===== config.mk =====
export PLATFORM = ihp-sg13g2
export DESIGN_NAME = dmem_arbiter
export DESIGN_NICKNAME = d
export VERILOG_FILES = /design/src/rtl/mips_pkg.sv /design/src/rtl/dmem_arbiter.sv
export SDC_FILE = /design/constraint.sdc
export NUM_CORES = 1
export LEC_CHECK = 0
export ABC_AREA = 1
export CAP_MARGIN = 30
export CORE_ASPECT_RATIO = 1.4
export CORE_MARGIN = 18
export CORE_UTILIZATION = 40
export DETAILED_ROUTE_END_ITERATION = 7
export DONT_BUFFER_PORTS = 1
export PLACE_DENSITY = 0.66
export SLEW_MARGIN = 20
export SYNTH_ARGS = -nofsm -noshare
export SYNTH_HDL_FRONTEND = slang
export SYNTH_SLANG_ARGS = --single-unit

===== constraint.sdc =====
create_clock -name clock_i -period 1.8 [get_ports clock_i]
set_clock_uncertainty 0.2 [all_clocks]
set_input_delay 0.27 -clock clock_i [delete_from_list [all_inputs] [get_ports clock_i]]
set_output_delay 0.27 -clock clock_i [all_outputs]
set_load 0.01 [all_outputs]

===== src/rtl/mips_pkg.sv =====
// Shared definitions for the MIPS data-memory path.
//   - Default widths/depth for the data memory and its arbiter.
//   - State encoding of the dmem_arbiter FSM.
// Optional feature macro: DMEM_ARB_DUMP_EN adds the sequential memory-dump states.
package mips_pkg;

    localparam int unsigned NB_DATA_DEF    = 32;
    localparam int unsigned NB_ADDR_DEF    = 7;
    localparam int unsigned N_ELEMENTS_DEF = 128;

    typedef enum logic [2:0] {
        StIdle     = 3'd0,
        StDbgRd    = 3'd1,
`ifdef DMEM_ARB_DUMP_EN
        StDbgAck   = 3'd2,
        StDumpRd   = 3'd3,
        StDumpHold = 3'd4
`else
        StDbgAck   = 3'd2
`endif
    } dmem_arb_state_e;

endpackage


===== src/rtl/dmem_arbiter.sv =====
// Data-memory arbiter between the pipeline MEM stage and the debug unit.
// The pipeline owns the memory (combinational pass-through) unless it is halted and the
// debug unit requests a single-word read; debug reads stall the pipeline until complete.
//
// Ports:
//   clock_i, reset_i          clock, synchronous active-low reset
//   pipe_*_i / pipe_stall_o   pipeline MEM-stage request and freeze
//   dbg_req_i, dbg_addr_i     debug single-word read request (level) and address
//   dbg_ack_o, dbg_rdata_o    read-data-valid pulse and registered read data
//   mem_*_o, mem_rdata_i      memory port (read data registered by memory on falling edge)
//   dbg_dump_i, dbg_ready_i,
//   dbg_last_o                whole-memory dump handshake (only with DMEM_ARB_DUMP_EN)
//
// Optional feature macro: DMEM_ARB_DUMP_EN.
module dmem_arbiter
    import mips_pkg::*;
#(
    parameter int unsigned NB_DATA    = NB_DATA_DEF,
    parameter int unsigned NB_ADDR    = NB_ADDR_DEF,
    parameter int unsigned N_ELEMENTS = N_ELEMENTS_DEF
) (
    input  logic               clock_i,
    input  logic               reset_i,
    input  logic               pipe_enable_i,
    input  logic [NB_ADDR-1:0] pipe_addr_i,
    input  logic [NB_DATA-1:0] pipe_wdata_i,
    input  logic               pipe_read_i,
    input  logic               pipe_write_i,
    input  logic               pipe_halt_i,
    output logic               pipe_stall_o,
    input  logic               dbg_req_i,
    input  logic [NB_ADDR-1:0] dbg_addr_i,
    output logic               dbg_ack_o,
    output logic [NB_DATA-1:0] dbg_rdata_o,
`ifdef DMEM_ARB_DUMP_EN
    input  logic               dbg_dump_i,
    input  logic               dbg_ready_i,
    output logic               dbg_last_o,
`endif
    output logic               mem_enable_o,
    output logic [NB_ADDR-1:0] mem_addr_o,
    output logic [NB_DATA-1:0] mem_wdata_o,
    output logic               mem_read_o,
    output logic               mem_write_o,
    input  logic [NB_DATA-1:0] mem_rdata_i
);

    dmem_arb_state_e    state_q, state_d;
    logic [NB_ADDR-1:0] addr_q;
    logic [NB_DATA-1:0] rdata_q;

`ifdef DMEM_ARB_DUMP_EN
    localparam logic [NB_ADDR-1:0] LastAddr = NB_ADDR'(N_ELEMENTS - 1);

    logic [NB_ADDR-1:0] cnt_q;
    logic               dump_last;

    assign dump_last = (cnt_q == LastAddr);
`else
    // Depth only matters for the dump counter wrap.
    logic [31:0] unused_n_elements;
    assign unused_n_elements = N_ELEMENTS;
`endif

    // State register and datapath registers.
    always_ff @(posedge clock_i) begin
        if (!reset_i) begin
            state_q <= StIdle;
            addr_q  <= '0;
            rdata_q <= '0;
`ifdef DMEM_ARB_DUMP_EN
            cnt_q   <= '0;
`endif
        end else begin
            state_q <= state_d;
            if (state_q == StIdle && state_d == StDbgRd) begin
                addr_q <= dbg_addr_i;
            end
            // Memory data is valid by the rising edge that leaves a read state.
            if (state_q == StDbgRd) begin
                rdata_q <= mem_rdata_i;
            end
`ifdef DMEM_ARB_DUMP_EN
            if (state_q == StDumpRd) begin
                rdata_q <= mem_rdata_i;
            end
            if (state_q == StDumpHold && dbg_ready_i) begin
                cnt_q <= dump_last ? '0 : cnt_q + NB_ADDR'(1);
            end
`endif
        end
    end

    // Next-state logic. Debug requests are only honoured while the pipeline is halted.
    always_comb begin
        state_d = state_q;
        unique case (state_q)
            StIdle: begin
                if (pipe_halt_i) begin
`ifdef DMEM_ARB_DUMP_EN
                    if (dbg_dump_i) begin
                        state_d = StDumpRd;
                    end else if (dbg_req_i) begin
                        state_d = StDbgRd;
                    end
`else
                    if (dbg_req_i) begin
                        state_d = StDbgRd;
                    end
`endif
                end
            end
            StDbgRd:  state_d = StDbgAck;
            StDbgAck: state_d = StIdle;
`ifdef DMEM_ARB_DUMP_EN
            StDumpRd: state_d = StDumpHold;
            StDumpHold: begin
                if (dbg_ready_i) begin
                    state_d = dump_last ? StIdle : StDumpRd;
                end
            end
`endif
            default:  state_d = StIdle;
        endcase
    end

    // Outputs. Outside IDLE the pipeline is ignored and memory is never written.
    always_comb begin
        mem_enable_o = 1'b0;
        mem_addr_o   = '0;
        mem_wdata_o  = '0;
        mem_read_o   = 1'b0;
        mem_write_o  = 1'b0;
        pipe_stall_o = 1'b1;
        dbg_ack_o    = 1'b0;
`ifdef DMEM_ARB_DUMP_EN
        dbg_last_o   = 1'b0;
`endif
        unique case (state_q)
            StIdle: begin
                mem_enable_o = pipe_enable_i;
                mem_addr_o   = pipe_addr_i;
                mem_wdata_o  = pipe_wdata_i;
                mem_read_o   = pipe_read_i;
                mem_write_o  = pipe_write_i;
                pipe_stall_o = 1'b0;
            end
            StDbgRd: begin
                mem_enable_o = 1'b1;
                mem_addr_o   = addr_q;
                mem_read_o   = 1'b1;
            end
            StDbgAck: begin
                dbg_ack_o = 1'b1;
            end
`ifdef DMEM_ARB_DUMP_EN
            StDumpRd: begin
                mem_enable_o = 1'b1;
                mem_addr_o   = cnt_q;
                mem_read_o   = 1'b1;
            end
            StDumpHold: begin
                dbg_ack_o  = 1'b1;
                dbg_last_o = dump_last;
            end
`endif
            default: begin
                pipe_stall_o = 1'b1;
            end
        endcase
    end

    assign dbg_rdata_o = rdata_q;

endmodule

### After elaboration in Yosys (flattened, before gate mapping)

Cells that the tools add are included.

| storage, ports and cells | value |
|---|---|
| register bits after elaboration | 42 |
| latch bits | 0 |
| RAM bits | 0 |
| memory bits (read-only) | 0 |
| output and inout bits | 76 |
| memories kept | 0 |

| operators by class | value |
|---|---|
| add/subtract/negate cells | 0 |
| multipliers | 0 |
| div/mod/pow operators | 0 |
| $lt $le $gt $ge | 0 |
| equality and inequality tests | 3 |
| shifts and indexed selects | 0 |
| multiplexer cells | 10 |
| bitwise operators | 0 |
| reductions and logical operators | 2 |

Operators by type and width:

| kind | count |
|---|---|
| 2-to-1 mux 32 bit | 1 |
| case mux 7 bit (2 select lines) | 1 |
| == test 3 x 1 -> 1 bit (second input constant) | 2 |
| 2-to-1 mux 3 bit | 2 |
| case mux 3 bit (2 select lines) | 1 |
| case mux 1 bit (2 select lines) | 2 |
| == test 3 x 2 -> 1 bit (second input constant) | 1 |
| logical NOT 3 bit | 1 |
| 2-to-1 mux 1 bit | 3 |
| logical AND 1 bit | 1 |

### Depth between registers and ports, before layout

Gate-level depths: netlist of run 1.

| depth | value |
|---|---|
| word-level depth | 5 |
| gate-level depth with buffers | 7 |
| gate-level depth less buffers | 5 |

### Least setup slack after synthesis of run 1

OpenSTA, ideal clock, no wires.

| path | value |
|---|---|
| path type | register -> output |
| start | register state_q[1] |
| end | output mem_wdata_o[22] |
| arrival time | 0.640 ns |
| data required time | 1.330 ns |
| slack | 0.690 ns |
| cell stages (with the launch flop) | 5 |
| cell sequence | dfrbpq_1 > nor2_2 > inv_2 > buf_8 > nor2b_1 |

| between the ends | value |
|---|---|
| word-level cells in the longest chain between the ends | 2 |

RTL lines:

| element | line | source |
|---|---|---|
| from (decl) | dmem_arbiter.sv:48 | `dmem_arb_state_e state_q, state_d;` |
| from (signal assigned) | dmem_arbiter.sv:68 | `state_q <= StIdle;` |
| from (signal assigned) | dmem_arbiter.sv:75 | `state_q <= state_d;` |
| logical NOT 3 bit | dmem_arbiter.sv:139 | `unique case (state_q)` |
| 2-to-1 mux 32 bit | dmem_arbiter.sv:139 |  |
| to (decl) | dmem_arbiter.sv:42 | `output logic [NB_DATA-1:0] mem_wdata_o,` |

No other way between the ends.

==> metrics.txt, run 1 <==
status finished, final reports clean; Worst-Skew Late Latency 220 ps; Diodes inserted 0; Arr. time, crit path 1480 ps; GP Congestion around 0.53; Avg Cell Area, Syn 14.9 um^2; final setup vio count 0; Fin. Hold Viols 0; Initial DRT Pass Iterations 4; grt ovf 0; Final #Nets 435; vias in the first global route 1822; Die X 119 um; routed len/inst 28.0 um; area of the multi-input gates about 1500 um^2; Yosys cell types 15; # port buffers 0; Tightest Pin Transition 201 ps; Hold Path Class in -> reg; initial antenna violation count 0; post-synthesis sequential area ratio 0.520; Total GRT Usage 0.0707; Final Worst Setup Slack 222 ps; FILL cells 548; via count 1816; Max Root-Sink Buffers 2; Setup Buffers After CTS 0; Critical Path RT 1700 ps; die footprint around 18000 um^2; Final period util 0.877; FP Rows 30; unrepaired setup endpoints after global routing false; critical path fanouts, max 8; DRT Wirelength 9930 um; top-count cell post-synth nor2_1; largest net degree at the start of global routing between 40 and 50; synth warn 1; Primary FF master, synth dfrbpq_1; Synth area leaders dfrbpq_1 (52%), nor2_1 (13%), nor2b_1 (9.4%); Root Buffer buf_4; Static Leak roughly 310 nW; Mapped Cells 259; Initial Utilization 0.412; path type of the worst setup path in -> reg; register area 2010 um^2; DRC viols 0; final instance area 4780 um^2; post-route insts no fill 355; maximum VDD drop 4.83 mV; # Taps 0; CTS tree done; post-place instance area roughly 4000 um^2; highest clock rate 0.634 GHz; PostCTS Resize Cnt 0; synthesized flop and latch total 41; H-tree Lvls 3; slew margin rel. 0.920; max-fanout violation count 0; die height 152 um; first-pass GRT wire length 13800 um; DP Wirelength between 7000 and 8000 um; # hold bufs at CTS 33; setup TNS 0 ps; Critical Path Sink Type register; Placed Cells incl. Taps between 200 and 300; initial drt markers 131; most area-hungry cell type in the Yosys netlist dfrbpq_1; Max Cap Viol 0; Synth Cell Area around 3900 um^2; Final Max Slew Viols 0; num ports 161; pwr dens 401 nW/um^2; layout cell share with drive strength beyond 1 0.0394; core area 9360 um^2; Synth top cells by count nor2_1 (67), dfrbpq_1 (41), nor2b_1 (40); post-synth top area share 0.520; synth-to-layout area growth 24.0%; clock tree sinks 41; Post-Route Utilization 0.511; antenna violation net count after detailed routing 0; clock transition at the registers of the reported paths 40 ps; vias per cell 5.12; post-route minimum period 1580 ps; worst slack at placement 459 ps; Num CTS Buffers 9; Worst Setup Start Kind primary input
## path summary, 6_finish.rpt
| check | from | to | slack (ps) | cells past startpoint |
|---|---|---|---|---|
| hold / removal | dbg_addr_i[3] | addr_q[3] | 50 | 4 |
| setup / recovery | reset_i | dbg_rdata_o[19] | 220 | 7 |
| hold reg to reg | addr_q[2] | addr_q[2] | 160 | 3 |
| setup reg to reg | state_q[0] | dbg_rdata_o[31] | 470 | 6 |
## flip-flops by register name, summed over array words and instances (netlist names)
signal / flops
addr_q: 7
state_q: 2
dbg_rdata_o: 32
## where the power goes
part | switching (W) | internal (W)
Sequential | 0.0000274 | 0.00129
Clock | 0.000205 | 0.000195
Combinational | 0.000113 | 0.0000909
Total | 0.000345 | 0.00157
## placed cells by master, fill, tap and decap left out
| cell | Yosys | final |
|---|---|---|
| a21o_1 | 2 | 2 |
| buf_1 | 5 | 24 |
| buf_4 | 8 | 9 |
| dfrbpq_1 | 41 | 41 |
| dlygate4sd3_1 | 0 | 33 |
| inv_1 | 18 | 25 |
| inv_2 | 2 | 2 |
| nand2_1 | 22 | 22 |
| nand2_2 | 1 | 1 |
| nand3_1 | 7 | 7 |
| nor2_1 | 67 | 67 |
| nor2_2 | 2 | 2 |
| nor2b_1 | 40 | 40 |
| o21ai_1 | 39 | 39 |
| tiehi | 1 | 41 |
## layout make-up
cell class,instances,area share
flip-flops and latches,41,0.420
clock buffers,9,0.0273
inverters,20,0.0235
multi-input cells,180,0.310
repair buffers,57,0.149
clock inverters,7,0.00796
tie cells,41,0.0622
## through the flow
| step | total power, W | hold slack, ps |
|---|---|---|
| global placement | 0.00147 | 148 |
| floorplan | 0.00146 | 132 |
| detailed placement | 0.00148 | 151 |
| global route | 0.00199 | 40.4 |
| finish | 0.00192 | 45.8 |
| CTS | 0.00193 | 31.1 |
## layer usage
metal	global-route usage	part of all wire	wire, um	vias up
Metal1	-	-	-	979
Metal2	0.184	0.54	5350	810
Metal3	0.107	0.45	4430	27
Metal4	0	0.015	147	0
Metal5	0	0	0	-
## critical path, stage by stage
cell and delay (ps):
dlygate4sd3_1 360, buf_1 150, buf_1 180, buf_1 170, buf_1 200, o21ai_1 80
nor2_1 70
## kinds of logic (layout without fill, tap and decap cells)
kind of cell,count (synthesis),count (layout),synth area share
AND/OR/NAND/NOR,139,139,0.286
other,1,41,0.00188
buffers and inverters,37,93,0.0931
flip-flops,41,41,0.520
AO/OA/AOI/OAI,41,41,0.0983
Power figures use the tool's default switching activity.
==> run 2, diff against run 1 <==
--- a/config.mk
+++ b/config.mk
@@ -8,7 +8,7 @@
 export ABC_AREA = 1
 export CAP_MARGIN = 30
 export CORE_ASPECT_RATIO = 1.4
-export CORE_MARGIN = 18
+export CORE_MARGIN = 20
 export CORE_UTILIZATION = 40
 export DETAILED_ROUTE_END_ITERATION = 7
 export DONT_BUFFER_PORTS = 1
==> run 2 against run 1 <==
  * Wire length grew 1.8%
  * Combinational power is essentially flat
  * Power grew 0.43%
  * Critical path depth shrank 2
  * Sequential share of layout area is the same
  * Register-to-register slack lost 30 ps
==> metrics.txt, run 2 (same netlist as run 1, synthesis figures left out) <==
Final Max Slew Viols 0; wl on Metal2 5280 um; Arr. time, crit path 1120 ps; Initial DRT Pass Iterations 6; initial drt markers 96; largest net degree at the start of global routing 41; Max Root-Sink Buffers 2; H-tree Lvls 3; GP Congestion 0.666; Root Buffer buf_4; Final period util 0.886; vias in the first global route 1858; synth-to-layout area growth 24.0%; Initial Utilization 0.412; DP Wirelength 7730 um; pwr dens 403 nW/um^2; commonest non-fill, non-tap cell in the layout nor2_1; via count 1824; Metal4 WL 61 um; FP Rows 30; clock transition at the registers of the reported paths 50 ps; Hold Path Class in -> reg; setup TNS 0 ps; CP top delay family buffers and inverters; CTS tree done; num ports 161; Setup Buffers After CTS 0; DRC viols 0; max FFs per register 32; Fin. Hold Viols 0; post-route minimum period 1590 ps; Diodes inserted 0; highest clock rate 0.627 GHz; antenna violation net count after detailed routing 0; Max Cap Viol 0; Tightest Pin Transition 198 ps; slew margin rel. 0.921; Total GRT Usage 0.0726; critical path fanouts, max 8; Post-Route Utilization 0.511; post-route insts no fill 355; Design Power just under 0.002 W; Critical Path Sink Type output pin; # Taps 0; Num CTS Buffers 9; CP cell instances inv_1, nor2_2, inv_2, buf_1, o21ai_1; first-pass GRT wire length ~15000 um; CP peak stage delay 210 ps; maximum VDD drop roughly 3.3 mV; DRT Wirelength 10100 um; Die X 123 um; max-fanout violation count 0; Critical Path RT 1330 ps; final instance area roughly 4800 um^2; leading cell types in the layout, fill and taps excluded nor2_1 (67), dfrbpq_1 (41), tiehi (41); Final #Nets around 440; final setup vio count 0; post-place instance area slightly above 4000 um^2; layout cell share with drive strength beyond 1 0.0394; die footprint 19200 um^2; Worst-Skew Late Latency 220 ps; status finished, final reports clean; unrepaired setup endpoints after global routing false; path type of the worst setup path reg -> out; clock tree sinks 41; grt ovf 0; # port buffers 0; Metal3 wire length 4770 um; Placed Cells incl. Taps 299; Buffers & Inverters on Critical Path 3; die height 156 um; core area between 9000 and 10000 um^2; routed len/inst 28.5 um; vias per cell 5.14; initial antenna violation count 0; Static Leak 308 nW; critical path's slowest cell dfrbpq_1; Worst Setup Start Kind register
[run 2: per-stage QoR]
step                worst slack (ps)  hold WS (ps)
floorplan                        690           132
global placement                 499           147
detailed placement               421           147
CTS                              163          32.9
global route                    54.7          29.6
finish                           205          39.0
[run 2: final cells by class]
type	count	area, um^2
fill	565	4580
sequential	41	2010
multi-input combinational	180	1480
timing repair buffer	57	713
tie	41	298
clock buffer	9	131
inverter	20	112
clock inverter	7	38.1
[run 2: final timing paths]
path	start	end	slack [ps]	cells after the start
hold / removal	dbg_addr_i[4]	addr_q[4]	40	4
hold reg to reg	addr_q[3]	addr_q[3]	160	3
setup / recovery	state_q[0]	mem_addr_o[2]	210	5
setup reg to reg	state_q[0]	dbg_rdata_o[19]	440	6
[run 2: worst register-to-register path, stage delays in order (launching register included)]
cell,delay [ps]
dfrbpq_1,210
inv_1,50
nor2_2,160
buf_1,230
buf_1,220
o21ai_1,90
nor2_1,80
[run 2: layer usage]
| metal | GRT usage | up-vias | part of all wire |
|---|---|---|---|
| Metal1 | - | 982 | - |
| Metal2 | 0.190 | 819 | 0.52 |
| Metal3 | 0.112 | 21 | 0.47 |
| Metal4 | 0 | 2 | 0.0060 |
| Metal5 | 0 | - | 0.00020 |
[run 2: timing repair]
item | in CTS | in global routing
endpoints found under the hold margin | 41 | 0
hold buffers | 33 | 0
resized for setup | 0 | 0
[run 2: power by group]
| part | switching, W | total [W] | internal (W) |
|---|---|---|---|
| registers | 0.0000274 | 0.00131 | 0.00129 |
| clock network | 0.000213 | 0.000409 | 0.000195 |
| logic | 0.000113 | 0.000204 | 0.0000910 |
| total | 0.000354 | 0.00193 | 0.00157 |
